## src/rtl/mgmt_spi_master_if.sv

```systemverilog
// Request/response handshake and management SPI pins of mgmt_spi_master.
// The controller side uses modport master; the requester/SPI peer uses slave.
interface mgmt_spi_master_if;
  logic       req_valid;
  logic       req_ready;
  logic       req_write;
  logic [7:0] req_addr;
  logic [7:0] req_wdata;
  logic       rsp_valid;
  logic [7:0] rsp_rdata;
  logic       busy;
  logic       mgmt_clk;
  logic       mgmt_cs_n;
  logic       mgmt_mosi;
  logic       mgmt_miso;

  modport master (
    input  req_valid, req_write, req_addr, req_wdata, mgmt_miso,
    output req_ready, rsp_valid, rsp_rdata, busy, mgmt_clk, mgmt_cs_n, mgmt_mosi
  );

  modport slave (
    output req_valid, req_write, req_addr, req_wdata, mgmt_miso,
    input  req_ready, rsp_valid, rsp_rdata, busy, mgmt_clk, mgmt_cs_n, mgmt_mosi
  );
endinterface

```

## src/rtl/mgmt_spi_master.sv

```systemverilog
// SPI mode-0 management master: one 24-bit frame (cmd, addr, data) per request.
// SPI pins are registered from the FSM state, so they trail the state by one clk.
module mgmt_spi_master #(
  parameter int CLK_DIV = 4
) (
  input  logic               clk,
  input  logic               rst_n,
  mgmt_spi_master_if.master  bus
);

  typedef enum logic [2:0] {IDLE, SETUP, SHIFT, DONE, GAP} state_t;

  localparam logic [7:0] DIV_LAST = 8'(CLK_DIV - 1);

  state_t      r_state, w_state_next;
  logic [7:0]  r_div_cnt, w_div_cnt_next;
  logic [4:0]  r_bit_cnt, w_bit_cnt_next;
  logic        r_phase_hi, w_phase_hi_next;
  logic [23:0] r_shift, w_shift_next;
  logic        r_write, w_write_next;
  logic [7:0]  r_rx;
  logic        r_miso_meta, r_miso_sync;
  logic        r_mgmt_clk, r_mgmt_cs_n, r_mgmt_mosi, r_rsp_valid;
  logic [7:0]  r_rsp_rdata;
  logic        w_clk_next, w_cs_n_next, w_mosi_next, w_rsp_valid_next;
  logic [7:0]  w_rsp_rdata_next;
  logic        w_div_last;
  logic        w_capture;

  assign w_div_last = (r_div_cnt == DIV_LAST);
  // Read data is sampled on the rising mgmt_clk edges of the last byte.
  assign w_capture  = w_clk_next && !r_mgmt_clk && (r_bit_cnt >= 5'd16);

  always_ff @(posedge clk or negedge rst_n) begin
    if (!rst_n) begin
      r_state     <= IDLE;
      r_div_cnt   <= 8'd0;
      r_bit_cnt   <= 5'd0;
      r_phase_hi  <= 1'b0;
      r_shift     <= 24'd0;
      r_write     <= 1'b0;
      r_rx        <= 8'd0;
      r_miso_meta <= 1'b0;
      r_miso_sync <= 1'b0;
      r_mgmt_clk  <= 1'b0;
      r_mgmt_cs_n <= 1'b1;
      r_mgmt_mosi <= 1'b0;
      r_rsp_valid <= 1'b0;
      r_rsp_rdata <= 8'd0;
    end else begin
      r_state     <= w_state_next;
      r_div_cnt   <= w_div_cnt_next;
      r_bit_cnt   <= w_bit_cnt_next;
      r_phase_hi  <= w_phase_hi_next;
      r_shift     <= w_shift_next;
      r_write     <= w_write_next;
      r_miso_meta <= bus.mgmt_miso;
      r_miso_sync <= r_miso_meta;
      if (w_capture) begin
        r_rx <= {r_rx[6:0], r_miso_sync};
      end
      r_mgmt_clk  <= w_clk_next;
      r_mgmt_cs_n <= w_cs_n_next;
      r_mgmt_mosi <= w_mosi_next;
      r_rsp_valid <= w_rsp_valid_next;
      r_rsp_rdata <= w_rsp_rdata_next;
    end
  end

  always_comb begin
    w_state_next     = r_state;
    w_div_cnt_next   = r_div_cnt;
    w_bit_cnt_next   = r_bit_cnt;
    w_phase_hi_next  = r_phase_hi;
    w_shift_next     = r_shift;
    w_write_next     = r_write;
    w_clk_next       = 1'b0;
    w_cs_n_next      = 1'b1;
    w_mosi_next      = 1'b0;
    w_rsp_valid_next = 1'b0;
    w_rsp_rdata_next = r_rsp_rdata;
    case (r_state)
      IDLE: begin
        if (bus.req_valid) begin
          w_state_next   = SETUP;
          w_div_cnt_next = 8'd0;
          w_write_next   = bus.req_write;
          w_shift_next   = {(bus.req_write ? 8'h02 : 8'h03), bus.req_addr,
                            (bus.req_write ? bus.req_wdata : 8'h00)};
        end
      end
      SETUP: begin
        w_cs_n_next = 1'b0;
        w_mosi_next = r_shift[23];
        if (w_div_last) begin
          w_state_next    = SHIFT;
          w_div_cnt_next  = 8'd0;
          w_bit_cnt_next  = 5'd0;
          w_phase_hi_next = 1'b1;
        end else begin
          w_div_cnt_next = r_div_cnt + 8'd1;
        end
      end
      SHIFT: begin
        w_cs_n_next = 1'b0;
        w_clk_next  = r_phase_hi;
        w_mosi_next = r_shift[23];
        if (w_div_last) begin
          w_div_cnt_next = 8'd0;
          // Advancing the shifter at the end of the high phase moves MOSI with the falling edge.
          if (r_phase_hi) begin
            w_phase_hi_next = 1'b0;
            w_shift_next    = {r_shift[22:0], 1'b0};
          end else if (r_bit_cnt == 5'd23) begin
            w_state_next = DONE;
          end else begin
            w_bit_cnt_next  = r_bit_cnt + 5'd1;
            w_phase_hi_next = 1'b1;
          end
        end else begin
          w_div_cnt_next = r_div_cnt + 8'd1;
        end
      end
      DONE: begin
        w_rsp_valid_next = 1'b1;
        w_rsp_rdata_next = r_write ? 8'h00 : r_rx;
        w_state_next     = GAP;
        w_div_cnt_next   = 8'd0;
      end
      GAP: begin
        if (w_div_last) begin
          w_state_next = IDLE;
        end else begin
          w_div_cnt_next = r_div_cnt + 8'd1;
        end
      end
      default: w_state_next = IDLE;
    endcase
  end

  assign bus.req_ready = (r_state == IDLE);
  assign bus.busy      = (r_state != IDLE);
  assign bus.mgmt_clk  = r_mgmt_clk;
  assign bus.mgmt_cs_n = r_mgmt_cs_n;
  assign bus.mgmt_mosi = r_mgmt_mosi;
  assign bus.rsp_valid = r_rsp_valid;
  assign bus.rsp_rdata = r_rsp_rdata;

endmodule

```

## src/flat_wrapper.sv

```systemverilog
// flat-port wrapper written by rule: the top's interface ports become plain ports
module mgmt_spi_master_flat 
#(
  parameter int CLK_DIV = 4
)
  (clk, rst_n, bus_req_valid, bus_req_write, bus_req_addr, bus_req_wdata, bus_mgmt_miso, bus_req_ready, bus_rsp_valid, bus_rsp_rdata, bus_busy, bus_mgmt_clk, bus_mgmt_cs_n, bus_mgmt_mosi);
  mgmt_spi_master_if bus_i ();
  input  logic clk;
  input  logic rst_n;
  input wire logic [$bits(bus_i.req_valid)-1:0] bus_req_valid;
  input wire logic [$bits(bus_i.req_write)-1:0] bus_req_write;
  input wire logic [$bits(bus_i.req_addr)-1:0] bus_req_addr;
  input wire logic [$bits(bus_i.req_wdata)-1:0] bus_req_wdata;
  input wire logic [$bits(bus_i.mgmt_miso)-1:0] bus_mgmt_miso;
  output wire logic [$bits(bus_i.req_ready)-1:0] bus_req_ready;
  output wire logic [$bits(bus_i.rsp_valid)-1:0] bus_rsp_valid;
  output wire logic [$bits(bus_i.rsp_rdata)-1:0] bus_rsp_rdata;
  output wire logic [$bits(bus_i.busy)-1:0] bus_busy;
  output wire logic [$bits(bus_i.mgmt_clk)-1:0] bus_mgmt_clk;
  output wire logic [$bits(bus_i.mgmt_cs_n)-1:0] bus_mgmt_cs_n;
  output wire logic [$bits(bus_i.mgmt_mosi)-1:0] bus_mgmt_mosi;
  assign bus_i.req_valid = bus_req_valid;
  assign bus_i.req_write = bus_req_write;
  assign bus_i.req_addr = bus_req_addr;
  assign bus_i.req_wdata = bus_req_wdata;
  assign bus_i.mgmt_miso = bus_mgmt_miso;
  assign bus_req_ready = bus_i.req_ready;
  assign bus_rsp_valid = bus_i.rsp_valid;
  assign bus_rsp_rdata = bus_i.rsp_rdata;
  assign bus_busy = bus_i.busy;
  assign bus_mgmt_clk = bus_i.mgmt_clk;
  assign bus_mgmt_cs_n = bus_i.mgmt_cs_n;
  assign bus_mgmt_mosi = bus_i.mgmt_mosi;
  mgmt_spi_master #(.CLK_DIV(CLK_DIV)) u_core (.clk(clk), .rst_n(rst_n), .bus(bus_i));
endmodule
```

## config.mk

```make
export PLATFORM = asap7
export DESIGN_NAME = mgmt_spi_master_flat
export DESIGN_NICKNAME = d
export VERILOG_FILES = /design/src/rtl/mgmt_spi_master_if.sv /design/src/rtl/mgmt_spi_master.sv /design/src/flat_wrapper.sv
export SDC_FILE = /design/constraint.sdc
export NUM_CORES = 1
export LEC_CHECK = 0
export ABC_CLOCK_PERIOD_IN_PS = 325
export BUFFER_PORTS_ARGS = -buffer_cell BUFx3_ASAP7_75t_R
export CAP_MARGIN = 30
export CORE_MARGIN = 1.5
export CORE_UTILIZATION = 59
export CORNER = TC
export CTS_CLUSTER_DIAMETER = 30
export DETAILED_ROUTE_END_ITERATION = 12
export PLACE_DENSITY_LB_ADDON = 0.12
export SETUP_SLACK_MARGIN = 2.0
export SLEW_MARGIN = 10
export SYNTH_ARGS = -nofsm -noshare
export SYNTH_HDL_FRONTEND = slang
export SYNTH_SLANG_ARGS = --single-unit
export TNS_END_PERCENT = 30
```

## constraint.sdc

```tcl
# times in ps, capacitances in fF
create_clock -name clk -period 325 [get_ports clk]
set_input_delay 32.5 -clock clk [delete_from_list [all_inputs] [get_ports clk]]
set_output_delay 32.5 -clock clk [all_outputs]
set_load 2 [all_outputs]
```

==> metrics.txt, run 1 <==
Die X-Extent ~12 µm; most common flop cell mapped by yosys DFFASRHQNx1; status completed; average routed wire per standard cell roughly 1.6 µm; Seq/Total Area, Yosys 0.518; CTS H-tree lvls 3; die extent in y around 12 µm; gpl congestion 0.519; Post-synth top cells 64 x DFFASRHQNx1, 39 x INVx1, 29 x AO21x1; normalized max-slew margin 0.545; Final Skew ~6.4 ps; crit-path cells BUFx3, XOR2x1, AND5x2, OAI21x1, OR5x1, NAND2x1; fillers just under 400; Routed Wire Length around 800 µm; CP Max Fanout 6; Min-Delay Path Class input pin to asynchronous set/reset pin; Worst path top cell family by delay simple AND/OR/NAND/NOR gates; RSZ-0062 raised after global routing false; synthesized cell area 46.8 µm²; setup ws final roughly 20 ps; setup bufs post-CTS 0; critical path class register to register; most frequent cell after synthesis DFFASRHQNx1; Critical Path Slowest Stage Cell DFFASRHQNx1; Area growth syn-to-layout 19.4%; Peak VDD IR ~4500 µV; top cell type's share of synthesized area 0.518; Pins Over Slew Limit 0; row cnt 32; DRT M2 WL approximately 300 µm; post-layout minimum cycle time just over 300 ps; asr flop ratio synth 1.00; synthesized flop and latch total between 60 and 70; CTS Root Cell BUFx2; CTS tree built; first-pass GRT wire length roughly 1.4 mm; diodes inserted 0; via-per-instance ratio 6.58; CTS Buf Count 9; M4 wire length a little under 70 µm; Syn Inst Count around 300; post-synth top area cell DFFASRHQNx1; syn_area_per_cell 0.152 µm²; final core utilization 0.731; setup TNS 0 ps; Layout Cells excl Fill 486; Pre-antenna DRT Iters 3; dpl hpwl slightly below 600 µm; Sink Count 64; CP required between 300 and 400 ps; Yosys cell types 34; fmax between 3000 and 4000 MHz; maxcap violations 0; worst-skew pair later-pin latency 62 ps; ranking of synthesized cells by area DFFASRHQNx1 52%, AO21x1 5.4%, AOI21x1 5.2%; Final period util 0.939; total power about 0.79 mW; measured slew at the worst slew-check pin 146 ps; clk buf depth 2; kind of start point of the critical path register; pin count of the biggest net entering global routing 48; CP bufs+invs 1; number of DRC markers in iteration 0 82; yosys warns 1; placed cell count ~470; leak pwr 40.4 nW; Final ANT Viol Nets 0; CP max stage delay approximately 82 ps; vias in the first global route 3,068; die area 142 µm²; PwrDens 14,100 nW/µm²; CP Data Arrival Time about 350 ps; pre-CTS setup slack ~20 ps; vias after detailed routing 3,196; setup violators final 0; grt ovf 0; M3 Wirelength 396 µm; Residual DRC 0; final hold vios 0; core area between 70 and 80 µm²; fin nets between 400 and 500; IO buf count 34; share of layout cells above drive strength 1 0.277; num ports 35; Clock transition at path regs 30 ps; Initial Utilization 0.612; critical path capture point type register; gr usage total 0.0741
layout make-up:
cell class | count | area (µm²) | share of cell area
Sequential cell | 64 | 24.3 | 0.434
Clock buffer | 13 | 1.28 | 0.0229
Tie cell | 64 | 2.80 | 0.0501
Clock inverter | 2 | 0.146 | 0.00261
Inverter | 40 | 1.76 | 0.0316
Timing Repair Buffer | 54 | 4.64 | 0.0829
Tap cell | 64 | 1.87 | 0.0334
Multi-Input combinational cell | 185 | 19.2 | 0.343
final timing paths:
kind / from / end / slack, ps / cells past startpoint
min in group clk: bus_req_addr[0] / u_core.r_shift[8] / 5 / 4
max reg2reg: u_core.r_state[0] / u_core.r_bit_cnt[2] / 20 / 6
min reg2reg: u_core.r_miso_meta / u_core.r_miso_sync / 46 / 1
min: rst_n / u_core.r_div_cnt[4] / 2 / 2
max in group asynchronous: rst_n / u_core.r_rx[7] / 225 / 3
max: u_core.r_state[0] / u_core.r_bit_cnt[2] / 20 / 6
sequential cells by signal, indices dropped and copies added, names as in the netlist, 3 cells and up:
register	count
u_core.r_shift	24
u_core.bus.rsp_rdata	8
u_core.r_div_cnt	8
u_core.r_rx	8
u_core.r_bit_cnt	5
u_core.r_state	3
cells by family after synthesis:
family                 Yosys count  synth area share
AO/OA/AOI/OAI                  100             0.235
XOR/XNOR                         1           0.00373
buffers and inverters           59            0.0722
flip-flops                      64             0.518
other                            1          0.000934
AND/OR/NAND/NOR                 84             0.170
layout by cell type, fill, tap and decap left out, types with 2 or more instances in the layout:
| master | instances |
|---|---|
| BUFx2 | 16 |
| AO221x1 | 2 |
| OR2x2 | 4 |
| OA211x2 | 17 |
| AND4x1 | 5 |
| OR3x1 | 21 |
| DFFASRHQNx1 | 64 |
| NAND2x1 | 14 |
| AOI21x1 | 21 |
| NOR2x1 | 6 |
| AND2x2 | 16 |
| OAI21x1 | 20 |
| INVx3 | 2 |
| AND3x1 | 7 |
| OR5x1 | 2 |
| OA21x2 | 5 |
| TIEHIx1 | 64 |
| INVx1 | 39 |
| AO22x1 | 2 |
| BUFx8 | 2 |
| BUFx3 | 48 |
| AND5x1 | 3 |
| AO21x1 | 29 |
layer usage:
metal,share of wire,global-route usage
M7,0,0
M6,0,0
M5,0.045,0.0302
M4,0.085,0.0196
M3,0.50,0.149
M2,0.37,0.164
power by group:
group          switching [mW]  internal [mW]  total [mW]
logic                   0.205          0.154       0.358
registers              0.0377          0.247       0.285
clock network          0.0803         0.0664       0.147
total                   0.323          0.467       0.790
timing repair:
action                                 in CTS  in global routing
hold buffers                                6                  0
endpoints found under the hold margin      48                  0
gates resized for setup                     0                  0
per-stage QoR:
| stage | instance area (µm²) | hold WS (ps) |
|---|---|---|
| finish | 55.9 | 1.57 |
| global route | 55.9 | 0.298 |
| CTS | 55.9 | 2.73 |
| detailed placement | 54.0 | 36.6 |
| global placement | 54.0 | 36.5 |
| floorplan | 49.6 | 5.83 |
Note: power is estimated with default switching activity, not from simulation.
==> inputs of run 2 (changes only) <==
Settings changed: CORE_UTILIZATION 59 to 61, CTS_BUF_LIST set to BUFx2_ASAP7_75t_R BUFx4_ASAP7_75t_R BUFx8_ASAP7_75t_R.
==> run 2 against run 1 <==
Sequential share of layout area shrank 0.43 points. Die area shrank 2.5%. Via count grew 0.78%. Sequential cell count is the same. Critical endpoint is now u_core.r_shift[15]. Largest cell class unchanged.
==> metrics.txt, run 2 (synthesized netlist as in run 1, its figures left out) <==
fin nets ~450; most frequent cells in the layout 64 x DFFASRHQNx1, 64 x TIEHIx1, 45 x BUFx3, 39 x INVx1, 29 x AO21x1; Pins Over Slew Limit 0; Pre-antenna DRT Iters 3; grt ovf 0; worst-skew pair later-pin latency approximately 63 ps; number of DRC markers in iteration 0 between 100 and 150; hold path cells 4; Peak VDD IR between 4000 and 5000 µV; cell internal pwr 0.446 mW; die extent in y approximately 12 µm; normalized max-slew margin 0.586; r2r setup slk around 10 ps; clock power share 0.157; status completed; GR Util M4 0.0180; vias after detailed routing between 3,000 and 4,000; leak pwr ~41 nW; diodes inserted 0; Clock transition at path regs 35 ps; Min-Delay Path Class input pin to register; setup ws final 10.2 ps; M2 Use GR 0.175; pre-CTS setup slack approximately 16 ps; busiest layer in global routing M2; fillers 390; Final ANT Viol Nets 0; max FFs per register 24; R2R Path Start u_core.r_state[0]; Critical R2R Capture u_core.r_shift[15]; CP startpoint u_core.r_state[0]; fmax around 3200 MHz; Residual DRC 0; row cnt 32; sw power ~0.33 mW; pin count of the biggest net entering global routing 30; core area between 70 and 80 µm²; end of the critical path u_core.r_shift[15]; measured slew at the worst slew-check pin roughly 130 ps; first-pass GRT wire length approximately 1.3 mm; critical path capture point type register; Reg2Reg Depth 5; gpl congestion ~0.52; clk buf depth 2; RSZ-0062 raised after global routing false; IO buf count 34; Sink Count 64; gr usage total 0.0746; setup TNS 0 ps; CP required 367 ps; CP Data Arrival Time 356 ps; final hold vios 0; CP Max Fanout 18; placed cell count between 400 and 500; Die X-Extent approximately 12 µm; dpl cell area around 54 µm²; Logic pwr share 0.472; post-layout minimum cycle time 315 ps; Initial Utilization 0.620; average routed wire per standard cell ~1.7 µm; CTS Buf Count 9; vias in the first global route 2,952; M3 usage 0.145; CTS H-tree lvls 3; CTS tree built; dpl hpwl between 500 and 600 µm; via-per-instance ratio ~6.5; kind of start point of the critical path register; Final Skew between 6 and 7 ps; Layout Cells excl Fill approximately 500; Routed Wire Length approximately 800 µm; Final Instance Area between 50 and 60 µm²; total power 0.775 mW; die area 138 µm²; sequential power share 0.371; hold slack about 5.2 ps; CTS Root Cell BUFx2; maxcap violations 0; Area growth syn-to-layout 20.5%; PwrDens around 14,000 nW/µm²; num ports 35; critical path class register to register; share of layout cells above drive strength 1 0.292; Switching Share 0.425; Final period util 0.969; most flop-heavy register u_core.r_shift; final core utilization 0.747; setup violators final 0
==> run 2: repair_timing <==
| item | 4_1_cts | 5_1_grt |
|---|---|---|
| hold buffers | 9 | 4 |
| setup buffers | 0 | 2 |
| endpoints found under the hold margin | 38 | 4 |
| resized for setup | 0 | 0 |
| endpoints found under the setup margin | 0 | 1 |
==> run 2: layer usage <==
layer  part of all wire  wire length (µm)
M4                0.087                71
M2                 0.37               305
M5                0.044                36
M7                    0                 0
M3                 0.49               405
M6                    0                 0
==> run 2: cell type report <==
class,count,area [µm²],share of cell area
Tie cell,64,2.80,0.0496
Clock buffer,10,0.729,0.0129
Clock inverter,6,0.423,0.00749
Multi-Input combinational cell,185,19.2,0.339
Sequential cell,64,24.3,0.430
Tap cell,64,1.87,0.0330
Inverter,40,1.76,0.0312
Timing Repair Buffer,62,5.47,0.0968
==> run 2: worst min-delay path by stage <==
stage / slack [ps] / end / start
after detailed placement: 37 / u_core.r_miso_meta / bus_mgmt_miso
final: 5 / u_core.r_shift[11] / bus_req_addr[3]
after floorplan: 6 / u_core.bus.mgmt_cs_n / rst_n
after global placement: 37 / u_core.r_miso_meta / bus_mgmt_miso
after global routing: 1 / u_core.r_shift[10] / bus_req_addr[2]
after CTS: 2 / u_core.r_shift[13] / bus_req_addr[5]
==> run 2: worst max-delay path, cell delays in order (launching register included) <==
cell and delay [ps]:
DFFASRHQNx1 95, AND3x2 36, AND2x2 28, AO21x1 55, OA211x2 61, AOI21x1 13
==> run 2: power groups by stage <==
stage / combinational, mW / clock [mW] / sequential (mW)
CTS: 0.358 / 0.123 / 0.289
detailed placement: 0.355 / 0 / 0.295
floorplan: 0.311 / 0 / 0.282
global placement: 0.351 / 0 / 0.294
finish: 0.365 / 0.122 / 0.288
global route: 0.383 / 0.131 / 0.291
==> inputs of run 3 (changes only) <==
Settings changed: CORE_MARGIN 1.5 to not set, GPL_TIMING_DRIVEN set to 0.
==> run 3 against run 2 <==
The run now ends with hold timing unresolved. Power up 1.8%. Sequential power down 3%. Combinational power is 1% higher. Via count is 1.0% lower. Largest cell class unchanged.
==> metrics.txt, run 3 (synthesized netlist as in run 1, its figures left out) <==
Pins Over Slew Limit 0; critical path class register to register; pin count of the biggest net entering global routing 65; num ports 35; maxcap violations 0; busiest layer in global routing M2; Routed Wire Length roughly 760 µm; CTS Root Cell BUFx2; IO buf count 33; max FFs per register 24; RSZ-0062 raised after global routing false; CP Max Fanout 10; CP max stage delay just under 80 ps; Clock transition at path regs around 35 ps; gr usage total 0.0887; Min-Delay Path Class input pin to asynchronous set/reset pin; leak pwr about 41 nW; Crit. path cell count 6; CTS tree built; CTS Buf Count 9; final core utilization 0.747; post-layout minimum cycle time between 300 and 400 ps; Final ANT Viol Nets 0; final hold vios 11; status complete, but fails checks; Sink Count 64; M2 Use GR 0.202; via-per-instance ratio about 6.5; most flop-heavy register u_core.r_shift; setup bufs post-CTS 0; Initial Utilization 0.624; CP bufs+invs 1; Peak VDD IR just under 6000 µV; die area around 120 µm²; grt ovf 0; DRT M2 WL between 200 and 300 µm; normalized max-slew margin 0.417; gpl congestion 0.560; Pre-antenna DRT Iters 4; Worst path top cell family by delay simple AND/OR/NAND/NOR gates; core area between 70 and 80 µm²; Final Skew 6.13 ps; PwrDens between 10,000 and 15,000 nW/µm²; failing checks hold timing; CP required 367 ps; vias after detailed routing 3,188; most frequent cells in the layout 64 x DFFASRHQNx1, 64 x TIEHIx1, 39 x INVx1, 39 x BUFx3, 29 x AO21x1; Reg2Reg Depth 6; die extent in y about 11 µm; vias in the first global route around 3,000; dpl hpwl about 550 µm; fin nets 442; average routed wire per standard cell ~1.6 µm; GR Util M4 0.0215; r2r setup slk roughly 11 ps; diodes inserted 0; share of layout cells above drive strength 1 0.284; Area growth syn-to-layout 19.7%; M3 usage 0.181; Post-CTS Resized 0; M4 wire length between 80 and 90 µm; number of DRC markers in iteration 0 116; worst-skew pair later-pin latency between 60 and 70 ps; first-pass GRT wire length roughly 1.3 mm; fmax 3180 MHz; kind of start point of the critical path register; row cnt 32; Hold-fix buffers, CTS 5; clk buf depth 2; Die X-Extent approximately 11 µm; Critical Path Slowest Stage Cell DFFASRHQNx1; setup TNS 0 ps; CP Data Arrival Time roughly 360 ps; Residual DRC 0; Final period util 0.967; crit-path cells AND4x2, AND3x1, AOI21x1, BUFx2, OR3x1, OAI21x1; critical path capture point type register; M3 Wirelength around 380 µm; setup violators final 0; CTS H-tree lvls 3; measured slew at the worst slew-check pin 186 ps; hold slack -4.39 ps
-- run 3: power by group --
part | internal [mW] | switching [mW] | leakage, nW
registers | 0.247 | 0.0328 | 9.91
logic | 0.159 | 0.209 | 29.3
clock network | 0.0541 | 0.0860 | 1.48
-- run 3: layer usage --
layer,vias to the layer above,share of wire
M1,1218,-
M4,35,0.11
M6,0,0
M3,213,0.49
M7,-,0
M2,1722,0.36
M5,0,0.041
-- run 3: path summary, 6_finish.rpt --
path	from	end
setup / recovery	u_core.r_div_cnt[3]	u_core.r_shift[18]
hold / removal	rst_n	u_core.r_shift[8]
setup reg to reg	u_core.r_div_cnt[3]	u_core.r_shift[18]
hold reg to reg	u_core.r_miso_meta	u_core.r_miso_sync
max in group asynchronous	rst_n	u_core.bus.mgmt_cs_n
min in group clk	bus_req_addr[1]	u_core.r_shift[9]
-- run 3: layout make-up --
class	count	area [µm²]
tap	64	1.87
inverter	40	1.76
fill	380	19.0
clock buffer	11	1.01
multi-input combinational	185	19.2
timing repair buffer	38	3.25
sequential	64	24.3
buffer	19	1.62
tie	64	2.80
clock inverter	5	0.365
-- run 3: worst reg2reg max path, stage delays in order, from the launching register on --
cell and delay (ps):
DFFASRHQNx1 79, AND4x2 50, AND3x1 46, AOI21x1 29
BUFx2 42, OR3x1 38, OAI21x1 9
-- run 3: through the flow --
| stage | instance area, µm² | instances | hold slack (ps) | worst slack [ps] | total power [mW] |
|---|---|---|---|---|---|
| 2_1_floorplan | 49.6 | 372 | 5.83 | 39.0 | 0.592 |
| 3_3_place_gp | 54.4 | 469 | 36.6 | 15.6 | 0.648 |
| 3_5_place_dp | 54.4 | 469 | 36.6 | 15.2 | 0.652 |
| 4_1_cts | 56.1 | 490 | 0.258 | 11.5 | 0.789 |
| 5_1_grt | 56.1 | 490 | 0.813 | 3.32 | 0.818 |
| 6_report | 56.1 | 490 | -4.39 | 10.8 | 0.789 |
